**config.mk**
```make
export PLATFORM = asap7
export DESIGN_NAME = mem_bus_arbiter
export DESIGN_NICKNAME = d
export VERILOG_FILES = /design/src/rtl/mem_bus_arbiter.sv
export SDC_FILE = /design/constraint.sdc
export NUM_CORES = 1
export LEC_CHECK = 0
export ABC_AREA = 1
export BUFFER_PORTS_ARGS = -buffer_cell BUFx2_ASAP7_75t_R
export CELL_PAD_IN_SITES_DETAIL_PLACEMENT = 0
export CELL_PAD_IN_SITES_GLOBAL_PLACEMENT = 2
export CORE_ASPECT_RATIO = 0.6
export CORE_MARGIN = 1.2
export CORE_UTILIZATION = 33
export CORNER = TC
export DETAILED_ROUTE_END_ITERATION = 8
export HOLD_SLACK_MARGIN = 3.0
export PLACE_DENSITY = 0.86
export RECOVER_POWER = 25
export SLEW_MARGIN = 20
export SYNTH_ARGS = -nofsm -noshare
export SYNTH_HDL_FRONTEND = slang
export SYNTH_SLANG_ARGS = --single-unit
```
**constraint.sdc**
```tcl
# times in ps, capacitances in fF
create_clock -name clk -period 750 [get_ports clk]
set_input_delay 112.5 -clock clk [delete_from_list [all_inputs] [get_ports clk]]
set_output_delay 112.5 -clock clk [all_outputs]
set_load 2 [all_outputs]
```
**src/rtl/mem_bus_arbiter.sv**
```systemverilog
// Shared data-memory port arbiter for two L1 caches: one transaction at a time, round-robin.
// Optional MEMBUS_WRITE_PRIO_EN: on an IDLE conflict a write beats a read.
module mem_bus_arbiter #(
   parameter int unsigned AW = 8,
   parameter int unsigned DW = 32,
   parameter int unsigned RW = 2
) (
   input  logic          clk,
   input  logic          reset,
   input  logic [RW-1:0] rwFromCacheA,
   input  logic [AW-1:0] addrFromCacheA,
   input  logic [DW-1:0] dataFromCacheA,
   output logic [DW-1:0] dataToCacheA,
   output logic          rdEnToCacheA,
   output logic          wbDoneToCacheA,
   input  logic [RW-1:0] rwFromCacheB,
   input  logic [AW-1:0] addrFromCacheB,
   input  logic [DW-1:0] dataFromCacheB,
   output logic [DW-1:0] dataToCacheB,
   output logic          rdEnToCacheB,
   output logic          wbDoneToCacheB,
   output logic          memReq,
   output logic          memWe,
   output logic [AW-1:0] memAddr,
   output logic [DW-1:0] memWData,
   input  logic [DW-1:0] memRData,
   input  logic          memAck,
   output logic          grantA,
   output logic          grantB
);

   localparam logic [RW-1:0] RwRead  = RW'(1);
   localparam logic [RW-1:0] RwWrite = RW'(2);

   typedef enum logic [1:0] {StIdle, StIssue, StResp, StRelease} state_e;

   state_e        state_q;
   logic          last_b_q;
   logic          mem_req_q, mem_we_q;
   logic [AW-1:0] mem_addr_q;
   logic [DW-1:0] mem_wdata_q, data_a_q, data_b_q;
   logic          rd_en_a_q, rd_en_b_q, wb_done_a_q, wb_done_b_q;
   logic          grant_a_q, grant_b_q;

   logic wr_a, wr_b, req_a, req_b, win_b, owner_idle;

   assign wr_a  = (rwFromCacheA == RwWrite);
   assign wr_b  = (rwFromCacheB == RwWrite);
   assign req_a = wr_a || (rwFromCacheA == RwRead);
   assign req_b = wr_b || (rwFromCacheB == RwRead);

   always_comb begin
      win_b = req_b;
      if (req_a && req_b) begin
`ifdef MEMBUS_WRITE_PRIO_EN
         if (wr_a != wr_b) win_b = wr_b;
         else              win_b = !last_b_q;
`else
         win_b = !last_b_q;
`endif
      end
   end

   // Owner must drop its request before the port is released, blocking double service.
   assign owner_idle = grant_b_q ? !req_b : !req_a;

   always_ff @(posedge clk) begin
      if (!reset) begin
         state_q     <= StIdle;
         last_b_q    <= 1'b1;
         mem_req_q   <= 1'b0;
         mem_we_q    <= 1'b0;
         mem_addr_q  <= '0;
         mem_wdata_q <= '0;
         data_a_q    <= '0;
         data_b_q    <= '0;
         rd_en_a_q   <= 1'b0;
         rd_en_b_q   <= 1'b0;
         wb_done_a_q <= 1'b0;
         wb_done_b_q <= 1'b0;
         grant_a_q   <= 1'b0;
         grant_b_q   <= 1'b0;
      end else begin
         rd_en_a_q   <= 1'b0;
         rd_en_b_q   <= 1'b0;
         wb_done_a_q <= 1'b0;
         wb_done_b_q <= 1'b0;
         unique case (state_q)
            StIdle: begin
               if (req_a || req_b) begin
                  grant_a_q   <= !win_b;
                  grant_b_q   <= win_b;
                  mem_we_q    <= win_b ? wr_b : wr_a;
                  mem_addr_q  <= win_b ? addrFromCacheB : addrFromCacheA;
                  mem_wdata_q <= win_b ? dataFromCacheB : dataFromCacheA;
                  mem_req_q   <= 1'b1;
                  state_q     <= StIssue;
               end
            end
            StIssue: begin
               if (memAck) begin
                  mem_req_q <= 1'b0;
                  state_q   <= StResp;
                  if (mem_we_q) begin
                     wb_done_a_q <= grant_a_q;
                     wb_done_b_q <= grant_b_q;
                  end else if (grant_b_q) begin
                     rd_en_b_q <= 1'b1;
                     data_b_q  <= memRData;
                  end else begin
                     rd_en_a_q <= 1'b1;
                     data_a_q  <= memRData;
                  end
               end
            end
            StResp: state_q <= StRelease;
            StRelease: begin
               if (owner_idle) begin
                  last_b_q  <= grant_b_q;
                  grant_a_q <= 1'b0;
                  grant_b_q <= 1'b0;
                  state_q   <= StIdle;
               end
            end
            default: state_q <= StIdle;
         endcase
      end
   end

   assign memReq         = mem_req_q;
   assign memWe          = mem_we_q;
   assign memAddr        = mem_addr_q;
   assign memWData       = mem_wdata_q;
   assign dataToCacheA   = data_a_q;
   assign dataToCacheB   = data_b_q;
   assign rdEnToCacheA   = rd_en_a_q;
   assign rdEnToCacheB   = rd_en_b_q;
   assign wbDoneToCacheA = wb_done_a_q;
   assign wbDoneToCacheB = wb_done_b_q;
   assign grantA         = grant_a_q;
   assign grantB         = grant_b_q;

endmodule

```
Word level (Yosys, flattened, before mapping). Cells that the tools add are included.

Input port bits: 119. Register bits after elaboration: 115.

Reductions and logical operators: 20. Equal/unequal tests: 10. Bitwise operators: 5. Multiplexer cells: 19.

Operator list (count): 2-to-1 mux 32 bit (1); AND reduction 4 bit (3); 2-to-1 mux 1 bit (10); AND reduction 3 bit (3); equality test 2 bit, second input constant (4); 2-to-1 mux 8 bit (1); case mux 2 bit (4 select lines) (1); equality test 2 x 1 -> 1 bit, second input constant (3); 2-to-1 mux 2 bit (3); inequality test 2 bit, second input constant (3); case mux 1 bit (2 select lines) (3); inverter 1 bit (5); logical NOT 1 bit (4); AND reduction 2 bit (2); nonzero test 2 bit (2); OR reduction 4 bit (1); logical OR 1 bit (3); logical NOT 2 bit (1); logical AND 1 bit (1).

Logic depth before layout (Yosys ltp). Gate-level depths: netlist of run 1.

Depth after elaboration: 7. Gate-level depth with buffers: 8. Depth with buffers taken out: 6.

Worst setup path after synthesis of run 1. No wires, ideal clock.

Kind: input port to flip-flop. Start: in rwFromCacheB[0]. End: reg mem_addr_q[0] (netlist: memAddr[0]). Buffers on the path: 2. Path slack: 454.6 ps. Arrival: 273.9 ps. Cell stages on the path: 7. Cell sequence: XOR2x2 OAI21x1 BUFx3 BUFx3 AOI21x1 NAND2x1 AOI21x1.

Cells in the longest elaborated chain, start to end: 5. Elaborated cells on any way between the ends: 8.

RTL lines: start: declaration (line 16) `input logic [RW-1:0] rwFromCacheB,`; equality test 2 bit / equality test 2 x 1 -> 1 bit (equally long branches) (line 48, 50); logical OR 1 bit (*) (line 50) `assign req_b = wr_b || (rwFromCacheB == RwRead);`; logical AND 1 bit (line 54) `if (req_a && req_b) begin`; 2-to-1 mux 1 bit (line 54); 2-to-1 mux 8 bit (line 94) `mem_addr_q <= win_b ? addrFromCacheB : addrFromCacheA;`; end signal: assignment (line 94); end: declaration (line 40) `logic [AW-1:0] mem_addr_q;`.

Every way passes the cells marked *; elsewhere a longest branch is shown, timed or not. A chain may end at the register's enable or synchronous reset.

Worst setup path in the final report of run 1.
Start: in reset. End: reg mem_addr_q[7] (netlist: memAddr[7]).

RTL lines: start: declaration (line 9) `input logic reset,`.

No word-level cell between the ends.

==> metrics.txt, run 1 <==
outcome finished, violations left; failing checks slew limit; Post-Place Cell Area ~100 um2; Mapped Area around 86 um2; DPL Wire Length approximately 1400 um; post-synth top area share approximately two fifths; Post-CTS Hold Buffers 0; crit path buf inv count 3; routed length on M4 between 200 and 250 um; pre-CTS setup slack 334 ps; Post-synth ARST share 0%; row count 45; Final nets ~1100; total grt overflow 0; r2r startpoint state_q[0]; H-tree depth 4; global-route wire length before repair about 2900 um; Initial DRC Count between 90 and 100; count leader, synth INVx1; Power Density between 5000 and 6000 nW/um2; io pins 231; M3 WL between 700 and 800 um; syn nets around 850; largest cells by area after synthesis DFFHQNx1 (39%), AOI21x1 (21%), INVx1 (9.9%); f_max between 2000 and 2500 MHz; peak per-stage delay on the critical path around 190 ps; vias in the first global route around 5800; CTS tree built; startpoint types input port; synthesis-to-layout area growth 26.4%; worst-margin pin slew about 370 ps; fin worst setup slack slightly below 300 ps; Synth warnings 1; CTS clk-pin slew, worst paths around 14 ps; Most used DFF post-synth DFFHQNx1; Post-DRT Antenna Nets 0; fin crit share about 60%; Synth area leader DFFHQNx1; critical path fanouts, max 33; fin crit period about 460 ps; slew margin rel. -15.9%; static leakage a little under 100 nW; DRT Wirelength between 1500 and 2000 um; RSZ-0062 raised after global routing false; Die Y about 15 um; critical path required time about 800 ps; DRC 0; Clock Latency Late Sink ~83 ps; endpoints failing setup 0; Post-CTS Resized 0; Worst path slowest cell INVx1; sequential fraction of the synthesis area just under 40%; Syn Inst Count roughly 730; post-CTS setup buffer count 0; #FFs+latches synth ~120; gr usage total about 6.7%; largest net degree at the start of global routing 81; die width ~23 um; CP endpoint kind flop; vias per cell 5.93; final instance area 108 um2; CTS root buf BUFx4; critical path data arrival time 523 ps; M2 wire length around 800 um; Initial DRT Pass Iterations 2; min-delay worst type in2reg; Buffers on Ports 230; CP startpoint reset; critical path's top delay family buffers and inverters; total die area about 350 um2; mean area per synthesized cell around 0.12 um2; hold path start memRData[12]; GP Congestion around 0.53; Antenna diodes 0; Yosys cell types 23; max-cap viol count 0; vias a little over 6000; initial core utilization 34.0%; critical path, cell by cell BUFx2 -> INVx1 -> BUFx3 -> AOI21x1; critical path class in2reg; fraction of layout cells with a size suffix above 1 between 30% and 40%; Slew Limit Fails 161; Final Skew just under 5 ps; clock buffer depth 2; TritonCTS Buffers 17; Commonest cells post-synth INVx1 (194), AOI21x1 (151), DFFHQNx1 (115), NAND2x1 (88), OAI21x1 (68); routed len/inst ~1.8 um; VDD IR-drop max 2220 uV; Core ar. between 200 and 300 um2; final hold viol count 0; setup TNS 0 ps; Clock Sinks about 120
-- cell usage in the layout (no fill, tap or decap) --
cell | Yosys | final
BUFx4 | 0 | 1
INVx5 | 0 | 1
BUFx10 | 0 | 20
OR2x2 | 41 | 41
OR3x1 | 1 | 1
AND3x1 | 1 | 2
NAND3x1 | 2 | 2
AND2x2 | 2 | 2
NOR2x1 | 7 | 7
XNOR2x1 | 1 | 1
AOI211x1 | 2 | 2
AND4x1 | 2 | 2
INVx3 | 0 | 1
OA21x2 | 1 | 1
NAND2x1 | 88 | 88
INVx1 | 194 | 195
AOI21x1 | 151 | 151
BUFx4f | 2 | 6
DFFHQNx1 | 115 | 115
XOR2x2 | 2 | 2
BUFx2 | 25 | 234
AO21x1 | 4 | 4
BUFx16f | 0 | 2
BUFx24 | 0 | 2
BUFx3 | 8 | 4
OAI21x1 | 68 | 68
-- tightest hold or removal path, cell delays in order --
cell and delay [ps]:
BUFx2 15, INVx1 11, AOI21x1 11
-- worst paths after layout --
kind | end | slack, ps | cells after the start
worst max-delay path | memAddr[7] | 288 | 4
worst min-delay path | dataToCacheB[12] | 51 | 3
worst max register to register | dataToCacheA[4] | 332 | 7
worst min register to register | wbDoneToCacheA | 64 | 2
-- where the power goes --
part,switching (mW),internal [mW],total [mW]
clock network,0.0786,0.159,0.237
logic,0.0958,0.0604,0.156
registers,0.00567,0.213,0.218
-- area by class of cell --
| type | instances | area (um2) |
|---|---|---|
| Sequential cell | 115 | 33.5 |
| Inverter | 195 | 8.53 |
| Clock buffer | 30 | 5.83 |
| Tap cell | 90 | 2.62 |
| Timing Repair Buffer | 239 | 18.0 |
| Fill cell | 1377 | 144 |
| Multi-Input combinational cell | 374 | 39.7 |
| Clock inverter | 2 | 0.175 |
-- sequential cells by signal, indices dropped and copies added (netlist names) --
name / count
dataToCacheB: 32
last_b_q: 1
rdEnToCacheA: 1
state_q: 2
wbDoneToCacheA: 1
wbDoneToCacheB: 1
dataToCacheA: 32
grantA: 1
grantB: 1
memWe: 1
memAddr: 8
memReq: 1
memWData: 32
rdEnToCacheB: 1
-- layer usage --
metal	share of wire, %	track usage [%]
M2	42	15.2
M3	38	10.2
M4	13	5.19
M5	7.0	3.04
M6	0	0
M7	0	0
-- metrics by stage --
stage / cells / hold slack, ps / util [%] / total power, mW
floorplan: 727 / 65.6 / - / 0.344
global placement: 1011 / 67.2 / 40.5 / 0.379
detailed placement: 1011 / 67.8 / 40.5 / 0.379
CTS: 1043 / 48.4 / 42.8 / 0.615
global route: 1045 / 46.6 / 43.0 / 0.633
finish: 1045 / 51.3 / 43.0 / 0.612
-- cell families after synthesis --
group	Yosys count	synth area share [%]
flip-flops	115	39.1
XOR/XNOR	3	0.578
AO/OA/AOI/OAI	226	30.7
AND/OR/NAND/NOR	145	15.0
buffers and inverters	238	14.5
(Power assumes the default switching activity.)
==> run 2: changes to the inputs <==
- CORE_UTILIZATION: 33 -> 28
- PLACE_DENSITY: 0.86 -> 0.77
- clock period: 750 -> 371 ps (I/O delays scaled with it)
==> run 2 against run 1 <==
The flow now finishes without violations. Die area increased by 15%. Sequential power up 100%. Count of clock-buffer cells in the layout decreased by 4. Core utilization shrank 5.5 points. Worst hold slack got worse by 45 ps. Critical path depth rose by 3. Combinational power grew 100%. First-iteration DRC count down 31%. Via count hardly changed. Critical endpoint is now dataToCacheA[14]. Largest cell class unchanged. Highest routed layer is now M6.
==> metrics.txt, run 2 (same netlist as run 1, synthesis figures left out) <==
outcome completed; end of the worst register-to-register path dataToCacheA[14]; critical path class reg2reg; routed len/inst approximately 1.9 um; M2 wire length about 880 um; R2R setup slack 41 ps; slew margin rel. 32.1%; DRT Wirelength slightly above 2000 um; hold path depth 3; Post-DRT Antenna Nets 0; clock buffer depth 2; CTS root buf BUFx8; r2r startpoint state_q[0]; H-tree depth 4; max-cap viol count 0; DPL Wire Length between 1500 and 2000 um; hold path endpoint dataToCacheA[17]; RSZ-0062 raised after global routing false; Buffers on Ports 230; die width about 25 um; vias between 6000 and 7000; Final nets ~1100; endpoints failing setup 0; CTS tree built; CTS clk-pin slew, worst paths around 11 ps; total die area about 400 um2; Antenna diodes 0; post-CTS setup buffer count 0; min-delay worst type in2reg; fin crit period 330 ps; startpoint types flop; routed length on M4 between 300 and 400 um; static leakage between 100 and 150 nW; worst-margin pin slew ~220 ps; TritonCTS Buffers 17; GP Congestion roughly 0.53; DRC 0; Initial DRT Pass Iterations 4; final hold viol count 0; io pins ~230; critical path fanouts, max 65; worst reg2reg path depth 7; Clock Latency Late Sink 77 ps; Initial DRC Count 63; fin crit share 88.9%; Post-CTS Hold Buffers 23; total grt overflow 0; fraction of layout cells with a size suffix above 1 around a third; M3 WL 712 um; area of the multi-input gates between 30 and 40 um2; Die Y 16.0 um; row count 49; critical path data arrival time roughly 390 ps; global-route wire length before repair 3100 um; register area ~34 um2; Core ar. ~300 um2; commonest cells after routing, fill and taps aside BUFx2 (258), INVx1 (194), AOI21x1 (151); setup TNS 0 ps; largest net degree at the start of global routing 66; VDD IR-drop max roughly 3600 uV; Post-CTS Resized 0; f_max 3030 MHz; Final Skew ~4.6 ps; CP endpoint kind flop; Power Density around 12000 nW/um2; Fin Hold WS roughly 6 ps; vias per cell 5.74; hold path start memRData[17]; Layout fillers ~1500; critical path required time between 400 and 500 ps; gr usage total 6.41%; initial core utilization between 20% and 30%; Clock Sinks approximately 120; Slew Limit Fails 0; synthesis-to-layout area growth 30.5%; vias in the first global route roughly 5800; most common cell after layout, fill and taps aside BUFx2
run 2: cell types whose count changed in the layout (fill, tap and decap cells not counted), moves of 4 or more:
cell     delta
BUFx2      +24
BUFx16f    +14
INVx3       +5
BUFx6f      +6
BUFx4f      -4
BUFx10     -16
run 2: report_power, final:
group          internal, mW  leakage (nW)  total, mW  switching (mW)
clock                 0.387          11.0      0.570           0.183
sequential            0.432          25.6      0.443          0.0115
combinational         0.120          65.0      0.316           0.196
total                 0.939           102       1.33           0.391
run 2: stage by stage:
step / total power [mW] / area [um2] / setup WS (ps) / instances / util, %
2_1_floorplan: 0.694 / 85.7 / 116 / 727 / -
3_3_place_gp: 0.769 / 103 / 77.3 / 1022 / 34.5
3_5_place_dp: 0.769 / 103 / 78.2 / 1022 / 34.5
4_1_cts: 1.34 / 112 / 76.6 / 1077 / 37.5
5_1_grt: 1.38 / 112 / 20.3 / 1080 / 37.6
6_report: 1.33 / 112 / 41.0 / 1080 / 37.6
run 2: critical path, stage by stage (launching register included):
cell      delay [ps]
DFFHQNx1          61
INVx1             24
AND3x1            42
NAND2x1           20
NOR2x1            16
BUFx6f            36
OAI21x1           28
AOI21x1           19
run 2: how the worst max path moves through the flow:
stage	from	endpoint	depth (start not counted)
global route	state_q[0]	dataToCacheA[11]	7
global placement	state_q[0]	dataToCacheB[5]	7
detailed placement	state_q[0]	dataToCacheB[3]	7
finish	state_q[0]	dataToCacheA[14]	7
CTS	state_q[0]	dataToCacheA[13]	7
floorplan	state_q[0]	dataToCacheA[10]	8
run 2: area by class of cell:
class / instances / area share (%)
inverter: 195 / 7.64
timing repair buffer: 266 / 17.9
tap: 98 / 2.55
sequential: 115 / 30.0
clock inverter: 6 / 0.391
multi-input combinational: 374 / 35.5
clock buffer: 26 / 6.08
run 2: layer usage:
metal	GRT usage [%]	share of wire (%)	vias to the layer above
M5	2.10	5.5	2
M1	-	-	2673
M7	0	0	-
M2	14.7	43	3041
M6	0	0.19	0
M3	9.03	35	337
M4	6.25	17	146
==> run 3: changes to the inputs <==
==> constraint.sdc (replaced) <==
# times in ps, capacitances in fF
create_clock -name clk -period 371 [get_ports clk]
set_input_delay 0 -clock clk [delete_from_list [all_inputs] [get_ports clk]]
set_output_delay 0 -clock clk [all_outputs]
set_load 2 [all_outputs]
==> run 3 against run 2 <==
Combinational power rose by 32%. Count of clock-buffer cells in the layout rose by 2. Critical path depth rose by 2. Die area did not move. Clock skew rose by 0.065 ps. First-iteration DRC count rose by 78%. Sequential cell count did not move. Largest power group unchanged.
==> metrics.txt, run 3 (same netlist as run 1, synthesis figures left out) <==
gr usage total just under 7%; RSZ-0062 raised after global routing false; outcome completed; GP Congestion 0.534; Clock Latency Late Sink around 76 ps; f_max between 3000 and 4000 MHz; final core utilization between 40 and 50%; CTS root buf BUFx8; final hold viol count 0; TritonCTS Buffers 17; CTS clk-pin slew, worst paths between 10 and 15 ps; total die area between 300 and 400 um2; critical path required time between 400 and 500 ps; area of the multi-input gates roughly 40 um2; vias per cell roughly 5.4; fin crit period slightly above 300 ps; Post-CTS Resized 0; critical path fanouts, max 46; die width ~25 um; worst-margin pin slew about 180 ps; Antenna diodes 0; synthesis-to-layout area growth 64.1%; Slew Limit Fails 0; commonest cells after routing, fill and taps aside BUFx2 (646), INVx1 (193), AOI21x1 (151); Clock Sinks 115; most common cell after layout, fill and taps aside BUFx2; Buffers on Ports between 200 and 250; initial core utilization between 20% and 30%; DRC 0; final instance area between 100 and 150 um2; slew margin rel. 42.3%; static leakage about 130 nW; io pins 231; critical path data arrival time 374 ps; DPL Wire Length between 1500 and 2000 um; critical path class reg2reg; Power Density roughly 10000 nW/um2; fraction of layout cells with a size suffix above 1 between 50% and 60%; Post-DRT Antenna Nets 0; total grt overflow 0; CTS tree built; post-CTS setup buffer count 0; Layout fillers 1591; largest net degree at the start of global routing between 80 and 90; clock buffer depth 2; H-tree depth 4; Final Skew roughly 4.7 ps; VDD IR-drop max a little over 4000 uV; routed len/inst between 1.5 and 2 um; max-cap viol count 0; pre-CTS setup slack ~90 ps; global-route wire length before repair ~3400 um; min-delay worst type in2reg; fin worst setup slack between 60 and 70 ps; fin crit share between 80% and 90%; register area between 30 and 40 um2; Die Y ~16 um; Post-Place Cell Area about 100 um2; Core ar. slightly below 300 um2; setup TNS 0 ps; vias slightly below 8000; Post-CTS Hold Buffers ~220; CP endpoint kind flop; vias in the first global route 7012; Final nets ~1500; row count slightly below 50; Initial DRC Count approximately 110; endpoints failing setup 0; Initial DRT Pass Iterations 4; startpoint types flop; DRT Wirelength 2290 um
[run 3: per-layer routing]
layer	routed length [um]	vias up	global-route usage, %
M1	-	3447	-
M2	937	3974	15.2
M3	949	361	11.1
M4	283	134	5.43
M5	117	0	2.37
M6	0	0	0
M7	0	-	0
[run 3: final cells by class]
cell class | count | area share [%]
clock buffer | 28 | 5.37
clock inverter | 4 | 0.207
tap | 98 | 2.03
sequential | 115 | 23.8
inverter | 195 | 6.09
timing repair buffer | 653 | 34.2
multi-input combinational | 374 | 28.2
[run 3: worst paths after layout]
| check | end | slack, ps | from | cells after the start |
|---|---|---|---|---|
| max | memWData[14] | 60 | state_q[1] | 9 |
| min | state_q[0] | 5 | memAck | 7 |
| max reg2reg | memWData[14] | 60 | state_q[1] | 9 |
| min reg2reg | wbDoneToCacheA | 64 | grantA | 2 |
[run 3: critical path, stage by stage, from the launching register on]
cell and delay (ps):
DFFHQNx1 65, NAND2x1 16, INVx1 23, OAI21x1 24
BUFx6f 39, AOI21x1 32, NAND2x1 12, BUFx2 21
AOI21x1 11, BUFx2 23
[run 3: power by group]
| group | leakage [nW] | internal, mW | switching, mW |
|---|---|---|---|
| Combinational | 95.2 | 0.196 | 0.222 |
| Sequential | 25.6 | 0.432 | 0.0116 |
| Clock | 12.0 | 0.430 | 0.183 |
| Total | 133 | 1.06 | 0.417 |
[run 3: per-stage QoR]
| step | std cells | hold slack, ps | power [mW] |
|---|---|---|---|
| after floorplan | 727 | 9.85 | 0.694 |
| after global placement | 1022 | 29.0 | 0.768 |
| after detailed placement | 1022 | 28.7 | 0.768 |
| after CTS | 1270 | -39.7 | 1.43 |
| after global routing | 1467 | 4.53 | 1.53 |
| final | 1467 | 4.71 | 1.48 |
